File: config.mk
export PLATFORM = ihp-sg13g2
export DESIGN_NAME = hc595_scan_sched
export DESIGN_NICKNAME = d
export VERILOG_FILES = /design/src/rtl/hc595_pkg.sv /design/src/rtl/hc595_cyc_timer.sv /design/src/rtl/hc595_scan_sched.sv
export SDC_FILE = /design/constraint.sdc
export NUM_CORES = 1
export LEC_CHECK = 0
export ABC_AREA = 1
export BUFFER_PORTS_ARGS = -buffer_cell sg13g2_buf_1
export CAP_MARGIN = 5
export CORE_MARGIN = 20
export CORE_UTILIZATION = 60
export CTS_BUF_LIST = sg13g2_buf_4
export CTS_CLUSTER_SIZE = 8
export DETAILED_ROUTE_END_ITERATION = 7
export PLACE_DENSITY = 0.88
export RECOVER_POWER = 50
export SLEW_MARGIN = 20
export SYNTH_ARGS = -nofsm -noshare
export SYNTH_HDL_FRONTEND = slang
export SYNTH_SLANG_ARGS = --single-unit
File: constraint.sdc
create_clock -name clk -period 4.9 [get_ports clk]
set_input_delay 0.245 -clock clk [delete_from_list [all_inputs] [get_ports clk]]
set_output_delay 0.245 -clock clk [all_outputs]
set_load 0.01 [all_outputs]
File: src/rtl/hc595_pkg.sv
// Shared types and constants for the 74HC595 source-scan scheduler.
package hc595_pkg;

    localparam int unsigned WORD_LEN = 24;
    localparam int unsigned EN_BIT   = 5;
    localparam int unsigned CH_W     = 5;

    localparam logic [WORD_LEN-1:0] BLANK_WORD = '0;

    // Word layout shifted into the 595 chain: source enable plus channel select
    typedef struct packed {
        logic [WORD_LEN-EN_BIT-2:0] pad;
        logic                       en;
        logic [EN_BIT-1:0]          ch;
    } hc595_word_t;

    typedef enum logic [3:0] {
        ST_IDLE        = 4'd0,
        ST_SEARCH      = 4'd1,
        ST_ISSUE       = 4'd2,
        ST_ACK         = 4'd3,
        ST_DWELL       = 4'd4,
        ST_SAMPLE      = 4'd5,
        ST_BLANK_ISSUE = 4'd6,
        ST_BLANK_ACK   = 4'd7,
        ST_FRAME_END   = 4'd8
    } state_t;

    // Build the word that switches on the source for one channel
    function automatic logic [WORD_LEN-1:0] src_word(input logic [CH_W-1:0] ch);
        hc595_word_t w;
        w     = '0;
        w.en  = 1'b1;
        w.ch  = EN_BIT'(ch);
        return w;
    endfunction

endpackage

File: src/rtl/hc595_cyc_timer.sv
// Down-counter shared between dwell timing and handshake timeout.
module hc595_cyc_timer #(
    parameter int unsigned W = 16
) (
    input  logic         clk,
    input  logic         rst,
    input  logic         en,
    input  logic         load,
    input  logic [W-1:0] load_val,
    output logic         expire_c
);

    logic [W-1:0] cnt;

    // Load takes priority; otherwise count down and park at zero
    always_ff @(posedge clk) begin
        if (rst) begin
            cnt <= '0;
        end else if (load) begin
            cnt <= load_val;
        end else if (en && (cnt != '0)) begin
            cnt <= cnt - W'(1);
        end
    end

    assign expire_c = (cnt == '0);

endmodule

File: src/rtl/hc595_scan_sched.sv
// Scans enabled sources through a 595 driver: select, settle, sample, blank.
module hc595_scan_sched
    import hc595_pkg::*;
#(
    parameter int unsigned N_CH      = 32,
    parameter int unsigned DWELL_CYC = 5000,
    parameter int unsigned TMO_CYC   = 65535
) (
    input  logic                clk,
    input  logic                rst,
    input  logic                start,
    input  logic                stop,
    input  logic                cont,
    input  logic [N_CH-1:0]     ch_mask,
    output logic [WORD_LEN-1:0] hc595d_data,
    output logic [7:0]          hc595d_data_len,
    output logic                hc595d_wr_en,
    input  logic                hc595d_wr_finish,
    output logic                adc_trig,
    input  logic                adc_done,
    output logic [CH_W-1:0]     cur_ch,
    output logic                busy,
    output logic                frame_done,
    output logic                err_tmo
);

    localparam int unsigned TMR_MAX = (TMO_CYC > DWELL_CYC) ? TMO_CYC : DWELL_CYC;
    localparam int unsigned TMR_W   = $clog2(TMR_MAX + 1);

    state_t              state;
    state_t              next_state;
    logic [CH_W-1:0]     ptr;
    logic [CH_W-1:0]     ptr_d;
    logic [N_CH-1:0]     mask_q;
    logic [N_CH-1:0]     mask_d;
    logic                stop_q;
    logic                stop_d;
    logic [WORD_LEN-1:0] data_d;
    logic                wr_en_d;
    logic                adc_trig_d;
    logic                frame_done_d;
    logic                busy_d;
    logic                err_d;

    logic                stop_pend;
    logic                last_ch;
    logic                is_wait;
    logic                wait_ok;
    logic                tmo_hit;
    logic                tmr_load;
    logic [TMR_W-1:0]    tmr_val;
    logic                tmr_expire;

    assign stop_pend = stop_q | stop;
    assign last_ch   = (ptr == CH_W'(N_CH - 1));
    assign is_wait   = (state == ST_ISSUE) || (state == ST_ACK) || (state == ST_SAMPLE) ||
                       (state == ST_BLANK_ISSUE) || (state == ST_BLANK_ACK);
    assign wait_ok   = (((state == ST_ISSUE) || (state == ST_BLANK_ISSUE)) && !hc595d_wr_finish) ||
                       (((state == ST_ACK) || (state == ST_BLANK_ACK)) && hc595d_wr_finish) ||
                       ((state == ST_SAMPLE) && adc_done);
    assign tmo_hit   = is_wait && !wait_ok && tmr_expire;

    assign hc595d_data_len = 8'(WORD_LEN);
    assign cur_ch          = ptr;

    hc595_cyc_timer #(
        .W (TMR_W)
    ) u_timer (
        .clk      (clk),
        .rst      (rst),
        .en       (state != ST_IDLE),
        .load     (tmr_load),
        .load_val (tmr_val),
        .expire_c (tmr_expire)
    );

    // State and registered outputs
    always_ff @(posedge clk) begin
        if (rst) begin
            state        <= ST_IDLE;
            ptr          <= '0;
            mask_q       <= '0;
            stop_q       <= 1'b0;
            hc595d_data  <= BLANK_WORD;
            hc595d_wr_en <= 1'b0;
            adc_trig     <= 1'b0;
            frame_done   <= 1'b0;
            busy         <= 1'b0;
            err_tmo      <= 1'b0;
        end else begin
            state        <= next_state;
            ptr          <= ptr_d;
            mask_q       <= mask_d;
            stop_q       <= stop_d;
            hc595d_data  <= data_d;
            hc595d_wr_en <= wr_en_d;
            adc_trig     <= adc_trig_d;
            frame_done   <= frame_done_d;
            busy         <= busy_d;
            err_tmo      <= err_d;
        end
    end

    // Next-state decode
    always_comb begin
        next_state = state;
        unique case (state)
            ST_IDLE: begin
                if (start) next_state = ST_SEARCH;
            end
            ST_SEARCH: begin
                if (stop_pend)        next_state = ST_IDLE;
                else if (mask_q[ptr]) next_state = ST_ISSUE;
                else if (last_ch)     next_state = ST_FRAME_END;
            end
            ST_ISSUE: begin
                if (wait_ok)      next_state = ST_ACK;
                else if (tmo_hit) next_state = ST_IDLE;
            end
            ST_ACK: begin
                if (wait_ok)      next_state = ST_DWELL;
                else if (tmo_hit) next_state = ST_IDLE;
            end
            ST_DWELL: begin
                if (tmr_expire) next_state = ST_SAMPLE;
            end
            ST_SAMPLE: begin
                if (wait_ok)      next_state = ST_BLANK_ISSUE;
                else if (tmo_hit) next_state = ST_IDLE;
            end
            ST_BLANK_ISSUE: begin
                if (wait_ok)      next_state = ST_BLANK_ACK;
                else if (tmo_hit) next_state = ST_IDLE;
            end
            ST_BLANK_ACK: begin
                if (wait_ok) begin
                    if (stop_pend)    next_state = ST_IDLE;
                    else if (last_ch) next_state = ST_FRAME_END;
                    else              next_state = ST_SEARCH;
                end else if (tmo_hit) begin
                    next_state = ST_IDLE;
                end
            end
            ST_FRAME_END: begin
                if (cont && !stop_pend) next_state = ST_SEARCH;
                else                    next_state = ST_IDLE;
            end
            default: next_state = ST_IDLE;
        endcase
    end

    // Next values for datapath registers, outputs and timer control
    always_comb begin
        ptr_d        = ptr;
        mask_d       = mask_q;
        stop_d       = stop_q;
        data_d       = hc595d_data;
        wr_en_d      = (next_state == ST_ISSUE) || (next_state == ST_BLANK_ISSUE);
        adc_trig_d   = (next_state == ST_SAMPLE) && (state != ST_SAMPLE);
        frame_done_d = 1'b0;
        busy_d       = (next_state != ST_IDLE);
        err_d        = err_tmo;
        tmr_load     = (next_state != state);
        tmr_val      = (next_state == ST_DWELL) ? TMR_W'(DWELL_CYC - 1) : TMR_W'(TMO_CYC);

        if ((state != ST_IDLE) && stop) stop_d = 1'b1;
        if (next_state == ST_IDLE)      stop_d = 1'b0;

        if ((state == ST_IDLE) && start) begin
            mask_d = ch_mask;
            err_d  = 1'b0;
            ptr_d  = '0;
        end

        if (((state == ST_SEARCH) || (state == ST_BLANK_ACK)) && (next_state == ST_SEARCH)) begin
            ptr_d = ptr + CH_W'(1);
        end

        if (state == ST_FRAME_END) begin
            frame_done_d = !stop_pend;
            if (next_state == ST_SEARCH) begin
                mask_d = ch_mask;
                ptr_d  = '0;
            end
        end

        if ((next_state == ST_ISSUE) && (state != ST_ISSUE))             data_d = src_word(ptr);
        if ((next_state == ST_BLANK_ISSUE) && (state != ST_BLANK_ISSUE)) data_d = BLANK_WORD;

        if (tmo_hit) err_d = 1'b1;
    end

endmodule

After elaboration in Yosys (flattened, before gate mapping)
Index checks and enable logic that the tools add are counted.
{"block": "classes", "addsub": 2, "n_lt_le_gt_ge": 1, "n_eq_ne": 18, "mux": 29, "bitwise_logic": 2, "n_reduce_logical": 37}
{"operator": "$mux 32", "count": 3}
{"operator": "$mux 4", "count": 13}
{"operator": "$mux 16", "count": 3}
{"operator": "$pmux 4 s9", "count": 1}
{"operator": "$eq 4x3->1 const B", "count": 7}
{"operator": "$mux 5", "count": 4}
{"operator": "$logic_not 16->1", "count": 1}
{"operator": "$reduce_bool 16->1", "count": 1}
{"operator": "$sub 16x1->16 const B", "count": 1}
{"operator": "$logic_and 1x1->1", "count": 13}
{"operator": "$eq 4x2->1 const B", "count": 3}
{"operator": "$logic_or 1x1->1", "count": 10}
{"operator": "$eq 4x1->1 const B", "count": 2}
{"operator": "$logic_not 4->1", "count": 2}
{"operator": "$ne 4x3->1 const B", "count": 2}
{"operator": "$reduce_bool 4->1", "count": 2}
{"operator": "$lt 5x6->1 const B", "count": 1}
{"operator": "$reduce_or 2->1", "count": 3}
{"operator": "$add 5x1->5 const B", "count": 1}
{"operator": "$bmux 1 s5", "count": 1}
{"operator": "$eq 5x5->1 const B", "count": 1}
{"operator": "$eq 4x4->1 const B", "count": 1}
{"operator": "$mux 1", "count": 4}
{"operator": "$ne 4x2->1 const B", "count": 1}
{"operator": "other kinds (5)", "count": 8}
{"block": "word_totals", "ff_bits": 69, "inputBits": 39, "output_inout_bits": 42, "wordCells": 100}

Logic depth before layout (Yosys ltp)
Gate-level depths: netlist of the first run.
{"block": "depth", "depth_word": 16, "ltp_mapped": 24}

Cells and area by module
Synthesis of the first run repeated with hierarchy kept, for this count alone.
{"block": "unflattened", "cells_unflattened": 635, "hier_area_um2": 8429.7}
{"module": "hc595_scan_sched", "instances": 1, "cells_each": 470, "area_per_inst_um2": 6384.9}
{"module": "hc595_cyc_timer", "instances": 1, "cells_each": 165, "area_per_inst_um2": 2044.8}

Least setup slack after synthesis of the first run
Ideal clock, no wire load.
{"block": "synth_path", "kind": "flip-flop to flip-flop", "from": "register u_timer.cnt[0]", "to": "register u_timer.cnt[10]", "setup_ps": 118, "arrival_ps": 1887, "required_ps": 4782, "path_slack_ps": 2895, "path_stages_with_launch": 19, "path_buffers": 3, "period_less_slack_ps": 2005, "path_cell_list": "dfrbpq_1 > nor2_2 > nand4_1 > nor3_2 > nand4_1 > nor3_2 > nand3_1 > buf_4 > nand2_2 > nor2b_2 > nor2_2 > nand2_2 > nand2_2 > nor2b_2 > buf_8 > nand3_1 > buf_4 > nor2b_1 > nor2_2"}
{"block": "synth_between", "elab_chain_cells": 8, "elab_cells_between_ends": 19, "classes_between": "add/sub: 1; eq/ne: 2; mux: 11; reduce/logical: 5"}
{"item": "start: declaration", "line_no": "hc595_cyc_timer.sv:13", "text": "logic [W-1:0] cnt;"}
{"item": "start signal: assignment", "line_no": "hc595_cyc_timer.sv:20", "text": "cnt <= load_val;"}
{"item": "start signal: assignment", "line_no": "hc595_cyc_timer.sv:22", "text": "cnt <= cnt - W'(1);"}
{"item": "$logic_not 16->1", "line_no": "hc595_cyc_timer.sv:26", "text": "assign expire_c = (cnt == '0);"}
{"item": "$logic_and 1x1->1", "line_no": "hc595_scan_sched.sv:61", "text": "assign tmo_hit = is_wait && !wait_ok && tmr_expire;"}
{"item": "$mux 4"}
{"item": "$mux 4 (on tied branches)"}
{"item": "$pmux 4 s9", "line_no": "hc595_scan_sched.sv:107", "text": "unique case (state)"}
{"item": "$eq 4x3->1", "line_no": "hc595_scan_sched.sv:164", "text": "tmr_val = (next_state == ST_DWELL) ? TMR_W'(DWELL_CYC - 1) : TMR_W'(TMO_CYC);"}
{"item": "$mux 16", "line_no": "hc595_scan_sched.sv:164"}
{"item": "$mux 16", "line_no": "hc595_cyc_timer.sv:19", "text": "end else if (load) begin"}
Several ways; a longest one is shown, not always the timed one. The select of a mux whose other input is x is not followed.
A chain may end at the register's enable or synchronous reset.

Worst setup path in the final report of the first run
{"block": "layout_path", "from": "register u_timer.cnt[0]", "to": "register u_timer.cnt[3]"}
Same word-level chain as after synthesis.

==> results of run 1 <==
-- cell families after synthesis --
logic type | share of synthesized area, %
DFF | 45.5
other | 0.195
xor gates and xnor gates | 2.34
buffers and inverters | 11.7
AOI/OAI and AO/OA | 12.8
and+or+nand+nor | 27.5
-- worst min-delay path, delay by kind of cell --
kind | cells | cell delay, ns
buffers and inverters | 2 | 0.08
AO/OA/AOI/OAI | 1 | 0.04
-- where the power goes --
group	total (W)	internal, W	switching (W)
logic	0.000181	0.0000675	0.000113
clock network	0.000273	0.000133	0.000140
registers	0.000843	0.000821	0.0000217
total	0.00130	0.00102	0.000275
-- cell type report --
cell class	count	area [um2]	area share, %
clock buffer	17	247	2.88
inverter	73	401	4.68
multi-input combinational	349	3160	36.9
sequential	69	3380	39.5
tie	95	689	8.05
timing repair buffer	87	631	7.37
clock inverter	11	59.9	0.699
-- sequential cells by signal, indices dropped and copies added, names as in the netlist --
signal,flops
u_timer.cnt,16
state,4
err_tmo,1
cur_ch,5
hc595d_data,6
adc_trig,1
stop_q,1
busy,1
frame_done,1
hc595d_wr_en,1
mask_q,32
-- worst paths after layout --
check / startpoint / endpoint / slack [ns] / depth (start not counted)
max reg2reg: u_timer.cnt[0] / u_timer.cnt[3] / 2.05 / 17
max: u_timer.cnt[0] / u_timer.cnt[3] / 2.05 / 17
min reg2reg: stop_q / stop_q / 0.29 / 2
min: ch_mask[30] / mask_q[30] / 0.12 / 3
-- metrics by stage --
step                cells  instance area (um2)
floorplan             640                 8100
global placement      673                 8270
detailed placement    673                 8270
CTS                   701                 8570
global route          701                 8570
finish                701                 8570
-- cells in the mapped netlist, drive strengths merged --
cell | number | area, um2
and3 | 1 | 12.7
xnor2 | 11 | 160
nand3 | 41 | 372
tielo | 1 | 7.26
nor3 | 16 | 167
a22oi | 2 | 21.7
nand2 | 79 | 613
xor2 | 1 | 14.5
a21oi | 60 | 544
nor2b | 17 | 172
tiehi | 1 | 7.26
dfrbpq | 69 | 3380
nand4 | 12 | 131
o21ai | 41 | 372
buf | 54 | 466
nor4 | 3 | 32.7
nand3b | 2 | 25.4
a221oi | 1 | 14.5
nand2b | 13 | 118
nor2 | 49 | 396
inv | 73 | 401
-- cell usage in the layout, fill, tap and decap left out, drive strengths merged, types with 2 or more instances in the layout --
cell type,netlist,layout
dfrbpq,69,69
o21ai,41,41
nand2b,13,13
nor3,16,16
nor2,49,49
a22oi,2,2
tiehi,1,71
xnor2,11,11
nor4,3,3
buf,54,104
inv,73,84
nand2,79,79
nor2b,17,17
tielo,1,24
nand3,41,41
nand3b,2,2
nand4,12,12
a21oi,60,60
-- routing by layer --
layer / up-vias / wire length [um] / part of all wire [%]
Metal4: 4 / 616 / 4.3
Metal3: 135 / 6380 / 44
Metal5: - / 14 / 0.097
Metal2: 1702 / 7470 / 52
Metal1: 1993 / - / -
==> impl_metrics.ini, run 1 <==
[status]
status = finished with violations
violations = max-fanout violations

[worst_setup_path]
cpMaxStageDelayCell = nand3_1
path_buf_inv = 3
worstSetupStartpointType = flop
cp_top_family = simple AND/OR/NAND/NOR gates
slowest_delay_ns = 0.34
critPathRequiredTime_ns = 5.07
cp_data_arrival_time_ns = 3.02
setup.worst_path.class = flop to flop
worstPathCellList = nor2_2, nand4_1, nor3_2, nand4_1, nor3_1, nand3_1, nand3_1, nor2b_2, nand3_1, nand2_2, buf_1, buf_1, buf_1, nand3_1, nand2_1, nor2b_1, nor2_2
cp-end-kind = flop
crit_top_cell = nand3_1
cp_max_fo = 8

[final_layout]
post-route-util_pct = 73.0
nFillCells = 551
insertedDiodeCount = 0
fin_nets = 731
layout-drive-gt1-share_pct = 6.85
area_delta_synth_final_pct = 15.3

[synth]
yosysUniqueCellTypes = 29
syn_inst = 547
seq_area_frac_synth_pct = 45.5
ys_seq_elements = 69
syn_avg_cell_area_um2 = 13.6
synth_area_mm2 = 0.00743
synth-warning-count = 1

[sta]
slew_violations = 0
fin_hold_ws_ns = 0.116
post-route-min-period_ns = 2.85
finClkSkew_ns = 0.00633
tns_ns = 0
worst_slack_ns = 2.05
rsz0062_at_grt = no
setup_violations = 0
hold_viol = 0
worst_slew_pin_slew_ns = 0.309
fin_crit_sh_pct = 58.2
drv_fanout = 1
fmax_ghz = 0.351
relSlewSlack_pct = 87.7

[global_route]
grt_pass1_vias = 3828
grt_start_max_net_pins = 17
grt_overflow = 0
metal4_usage_pct = 0.178
antenna_found_initial = 0
grtUsagemetal3_pct = 13.3
grt_usage_pct = 8.69
grt_pass1_wl_um = 23300
grt-busiest-layer = Metal2
use_metal2_pct = 22.4

[routing]
drc = 0
vias = 3834
dr.pass1.iters = 4
drt_iter0_drc = 297
final_antenna_net_count = 0
routed_via_density = 5.47
finalWirelength_um = 14500
wl_per_cell_um = 20.7

[clock_network]
cts_tree = built
cts_resized = 0
clock_latency_ns = 0.29
clk_pin_slew_ns = 0.04
clock-sinks = 69
root_buffer = buf_4
cts.path.max_buffers = 2
cts_buffers = 17
cts.hold.buffers_added = 0
cts_setup_buffers = 0
cts.htree.levels = 4

[floorplanning]
initial_core_util_pct = 63.3
die_h_um = 151
pin_count = 81
taps = 0
core_mm2 = 0.0117
die_area_mm2 = 0.0229
row_count = 28
die_width_um = 151

[place]
place_congestion = 0.525
hpwl_um = 11500
pre_cts_ws_ns = 2.22
port_buffers = 54

[pwr]
p_leak_nw = 238
power_w = 0.00130
p_per_area_mw_per_mm2 = 151
vdd_drop_max_mv = 2.60

[run]
max_cap_viol_count = 0

[min_path]
hp-class = input port to flop
No activity file was read; power rests on OpenSTA's default activity.
==> inputs of run 2 (changes only) <==
- CORE_UTILIZATION: 60 -> 58
- PLACE_DENSITY: 0.88 -> 0.86
- clock period: 4.9 -> 2.9 ns (I/O delays scaled with it)
==> run 2 against run 1 <==
The run still ends with max-fanout violations unresolved. Sequential cell count unchanged. Power rose by 68%. Sequential power is 68% higher. Clock power increased by 67%. Register-to-register slack worse by 1.8 ns. Wire length fell by 0.32%. Clock-buffer cell count stayed put. Non-clock buffer count up 2. Combinational power rose by 67%. Fmax is 7.9% higher. Global-route usage decreased by 0.18 points. Die area is 2.5% higher. Highest routed layer unchanged.
==> impl_metrics.ini, run 2 (same netlist as run 1, synthesis figures left out) <==
[routing]
drc = 0
wl_metal3_um = 6590
routed-wl-metal4_um = 627
vias = 3783
topRoutingLayerUsed = Metal5
finalWirelength_um = 14400
routed_via_density = 5.38
drt_iter0_drc = 228
routedLengthmetal2_um = 7200
final_antenna_net_count = 0
wl_per_cell_um = 20.5
dr.pass1.iters = 4

[place]
port_buffers = 54
hpwl_um = 11600
place_congestion = 0.543

[floorplanning]
die_width_um = 153
core_mm2 = 0.0124
row_count = 29
initial_core_util_pct = 60.1
taps = 0
die_h_um = 153
die_area_mm2 = 0.0235
pin_count = 81

[final_layout]
reg_top3 = mask_q: 32 flops, u_timer.cnt: 16 flops, hc595d_data: 6 flops
insertedDiodeCount = 0
fin_nets = 733
final_common_cell = buf_1
largest_reg_flops = 32
final_cell_mix = buf_1 (87), inv_1 (83), tiehi (71)
nFillCells = 635
area_delta_synth_final_pct = 15.7
layout-drive-gt1-share_pct = 7.11
largest_register = mask_q

[run]
max_cap_viol_count = 0

[pwr]
p_per_area_mw_per_mm2 = 254
power_w = 0.00218
p_leak_nw = 267
vdd_drop_max_mv = 3.42

[sta]
finClkSkew_ns = 0.00858
post-route-min-period_ns = 2.64
fmax_ghz = 0.378
setup_violations = 0
hold_viol = 0
worst_slew_pin_slew_ns = 0.344
fin_crit_sh_pct = 91.2
slew_violations = 0
drv_fanout = 1
relSlewSlack_pct = 86.3
tns_ns = 0

[worst_setup_path]
worstPathCellList = nor2_2, nand4_1, nor3_2, nand4_1, buf_2, nor3_2, nand3_1, buf_4, buf_1, o21ai_1, nor2_1, nor2_1, nand2_1, nor2b_2, buf_1, buf_1, nand4_1, nand2_1, nor2_2
cp_data_arrival_time_ns = 2.81
critPathRequiredTime_ns = 3.07
worstSetupStartpointType = flop
slowest_delay_ns = 0.26
cpMaxStageDelayCell = nand4_1
cp-end-kind = flop
cp_max_fo = 8
setup.worst_path.class = flop to flop
r2r_cells = 19

[clock_network]
cts.htree.levels = 4
clock_latency_ns = 0.29
cts.hold.buffers_added = 0
cts_tree = built
cts.path.max_buffers = 2
cts_buffers = 17
root_buffer = buf_4
cts_resized = 0
clk_pin_slew_ns = 0.04
cts_setup_buffers = 0
clock-sinks = 69

[global_route]
grt_pass1_wl_um = 23200
grt_usage_pct = 8.51
grt_overflow = 0
antenna_found_initial = 0
grt_start_max_net_pins = 17
grt_pass1_vias = 3869

[status]
status = finished with violations
violations = max-fanout violations

[min_path]
hp-class = input port to flop
holdPathStages = 3
run 2: cell count changes in the layout (fill, tap and decap cells not counted):
cell and delta:
buf_2 +1, buf_4 +1, inv_1 +1, inv_2 -1, nor3_1 -1, nor3_2 +1
run 2: worst paths after layout:
check,from,to,slack (ns)
max,u_timer.cnt[0],u_timer.cnt[10],0.26
min reg2reg,stop_q,stop_q,0.29
min,ch_mask[7],mask_q[7],0.02
max reg2reg,u_timer.cnt[0],u_timer.cnt[10],0.26
run 2: layout make-up:
| type | count | area (um2) | share of cell area, % |
|---|---|---|---|
| clock buffer | 17 | 247 | 2.87 |
| sequential | 69 | 3380 | 39.3 |
| inverter | 73 | 399 | 4.64 |
| timing repair buffer | 89 | 655 | 7.62 |
| tie | 95 | 689 | 8.02 |
| multi-input combinational | 349 | 3170 | 36.8 |
| clock inverter | 11 | 59.9 | 0.696 |
run 2: critical path, delay by kind of cell, from the launching register on:
family | cells | cell delay [ns]
AO/OA/AOI/OAI | 1 | 0.06
buffers and inverters | 5 | 0.68
flip-flops | 1 | 0.20
AND/OR/NAND/NOR | 13 | 1.58
run 2: per-stage QoR:
stage / std cells / instance area (um2) / setup WS (ns) / hold WS (ns) / util, %
finish: 703 / 8600 / 0.256 / 0.0167 / 69.5
global route: 703 / 8600 / -0.0458 / 0.000156 / 69.5
CTS: 698 / 8550 / 0.0708 / 0.00295 / 69.2
detailed placement: 670 / 8250 / 0.0951 / 0.280 / 66.7
global placement: 670 / 8250 / 0.247 / 0.282 / 66.7
floorplan: 640 / 8100 / 0.895 / 0.244 / -
run 2: per-layer routing:
metal | vias up | GRT usage (%)
Metal5 | - | 0
Metal4 | 2 | 0.0975
Metal3 | 113 | 13.9
Metal2 | 1667 | 21.0
Metal1 | 2001 | -
run 2: power by group:
| part | switching, W | internal, W | total (W) |
|---|---|---|---|
| combinational | 0.000189 | 0.000113 | 0.000303 |
| clock | 0.000231 | 0.000225 | 0.000455 |
| sequential | 0.0000354 | 0.00139 | 0.00142 |
==> inputs of run 3 (changes only) <==
- CAP_MARGIN: 5 -> default
- CORE_UTILIZATION: 58 -> 50
- PLACE_DENSITY: 0.86 -> 0.76
==> run 3 against run 2 <==
The run still ends with max-fanout violations unresolved. Combinational power is essentially flat. Clock power about the same. Wire length decreased by 2.3%. Worst setup slack improved by 0.00062 ns. Die area is 12% higher. Power about the same. Final area increased by 0.61%. Register-to-register slack is essentially flat. Non-clock buffer count grew 1. Utilization down 8.7 points. Clock-buffer cell count did not move. Critical endpoint is now u_timer.cnt[6]. Largest power group unchanged.
==> impl_metrics.ini, run 3 (same netlist as run 1, synthesis figures left out) <==
[global_route]
use_metal2_pct = 18.0
grt_pass1_vias = 3876
metal4_usage_pct = 0.0348
grt_pass1_wl_um = 23000
grt_overflow = 0
grtUsagemetal3_pct = 12.6
antenna_found_initial = 0
grt_start_max_net_pins = 17
grt_usage_pct = 7.51
grt-busiest-layer = Metal2

[place]
pre_cts_ws_ns = 0.325
dp.cells = 670
place_congestion = 0.537
place_area_mm2 = 0.00825
port_buffers = 54
hpwl_um = 11300

[sta]
fin_hold_ws_ns = 0.0152
rsz0062_at_grt = no
post-route-min-period_ns = 2.64
fin_crit_sh_pct = 91.1
drv_fanout = 1
finClkSkew_ns = 0.00998
tns_ns = 0
relSlewSlack_pct = 88.1
slew_violations = 0
fmax_ghz = 0.378
hold_viol = 0
worst_slack_ns = 0.257
worst_slew_pin_slew_ns = 0.299
setup_violations = 0

[final_layout]
largest_reg_flops = 32
fin_nets = 734
final_cell_area_mm2 = 0.00865
area_delta_synth_final_pct = 16.4
stdcell_count = 704
layout-drive-gt1-share_pct = 6.82
largest_register = mask_q
insertedDiodeCount = 0
reg_top3 = mask_q: 32 flops, u_timer.cnt: 16 flops, hc595d_data: 6 flops
final_cell_mix = buf_1 (84), inv_1 (83), tiehi (71)
final_common_cell = buf_1

[pwr]
p_leak_nw = 378
combinationalPowerShare_pct = 13.9
seqPwrFrac_pct = 65.2
vdd_drop_max_mv = 3.90
switching_share_pct = 20.7
p_switching_w = 0.000452
p_per_area_mw_per_mm2 = 252
power.internal_w = 0.00173
clockPowerShare_pct = 20.9

[clock_network]
clk_pin_slew_ns = 0.05
cts_buffers = 17
clock_latency_ns = 0.29
cts.htree.levels = 4
clock-sinks = 69
cts_tree = built
root_buffer = buf_4
cts.path.max_buffers = 2
cts_resized = 0

[routing]
finalWirelength_um = 14100
final_antenna_net_count = 0
vias = 3710
drt_iter0_drc = 164
wl_per_cell_um = 20.0
routed_via_density = 5.27
dr.pass1.iters = 4
drc = 0

[floorplanning]
pin_count = 81
die_width_um = 162
initial_core_util_pct = 52.2
taps = 0
core_mm2 = 0.0142
row_count = 31
die_h_um = 162
die_area_mm2 = 0.0262

[worst_setup_path]
cp-end-kind = flop
rrSetupSlack_ns = 0.26
worstSetupStartpointType = flop
cp_data_arrival_time_ns = 2.82
cp_max_fo = 8
r2r_cells = 18
critPathRequiredTime_ns = 3.07
timing.rr.end = u_timer.cnt[6]
setup.worst_path.class = flop to flop
reg2reg_from = u_timer.cnt[0]

[status]
violations = max-fanout violations
status = finished with violations

[min_path]
holdCritStartpoint = ch_mask[0]
holdPathStages = 3
whs_endpoint = mask_q[0]
hp-class = input port to flop

[run]
max_cap_viol_count = 0
[run 3: changes by cell type in the layout (fill, tap and decap cells not counted), sizes merged]
| cell | before | now |
|---|---|---|
| buf | 106 | 101 |
| dlygate4sd3 | 0 | 6 |
[run 3: worst max-delay path, cell delays in order, from the launching register on]
cell	delay, ns
dfrbpq_1	0.20
nor2_2	0.08
nand4_1	0.23
nor3_2	0.17
nand4_1	0.25
nor3_2	0.21
nand3_1	0.30
nand2_2	0.08
nor2b_2	0.04
nor2_2	0.09
nand2_2	0.09
nand2_2	0.04
nor2b_2	0.18
nand2_2	0.11
nand2_2	0.05
buf_1	0.16
nand2_1	0.10
nor2b_1	0.11
nor2_2	0.04
[run 3: worst max-delay path by stage]
| stage | startpoint | to | slack (ns) | cells past startpoint |
|---|---|---|---|---|
| after floorplan | u_timer.cnt[0] | u_timer.cnt[10] | 0.89 | 18 |
| after global placement | u_timer.cnt[0] | u_timer.cnt[6] | 0.54 | 18 |
| after detailed placement | u_timer.cnt[0] | u_timer.cnt[11] | 0.33 | 18 |
| after CTS | u_timer.cnt[0] | u_timer.cnt[11] | 0.30 | 18 |
| after global routing | u_timer.cnt[0] | u_timer.cnt[11] | 0.03 | 18 |
| final | u_timer.cnt[0] | u_timer.cnt[6] | 0.26 | 18 |
[run 3: power groups by stage]
stage	Clock, W	Combinational, W	Sequential [W]
finish	0.000456	0.000303	0.00142
global route	0.000506	0.000345	0.00143
CTS	0.000469	0.000293	0.00142
detailed placement	0	0.000290	0.00144
global placement	0	0.000284	0.00144
floorplan	0	0.000245	0.00143
[run 3: timing repair]
item,in CTS,in global routing
hold buffers,0,6
setup buffers,0,0
hold endpoints to repair,0,6
[run 3: final cells by class]
class / count / area, um2
Clock inverter: 11 / 59.9
Tie cell: 95 / 689
Sequential cell: 69 / 3380
Multi-Input combinational cell: 349 / 3170
Inverter: 73 / 399
Fill cell: 801 / 5580
Clock buffer: 17 / 247
Timing Repair Buffer: 90 / 708
[run 3: metrics by stage]
stage	utilization, %	power, W
floorplan	-	0.00167
global placement	57.9	0.00172
detailed placement	57.9	0.00173
finish	60.8	0.00218
CTS	60.1	0.00218
global route	60.8	0.00228
[run 3: per-layer routing]
metal	wire (um)	vias up
Metal1	-	1997
Metal2	7100	1641
Metal3	6590	72
Metal4	401	0
Metal5	0	-
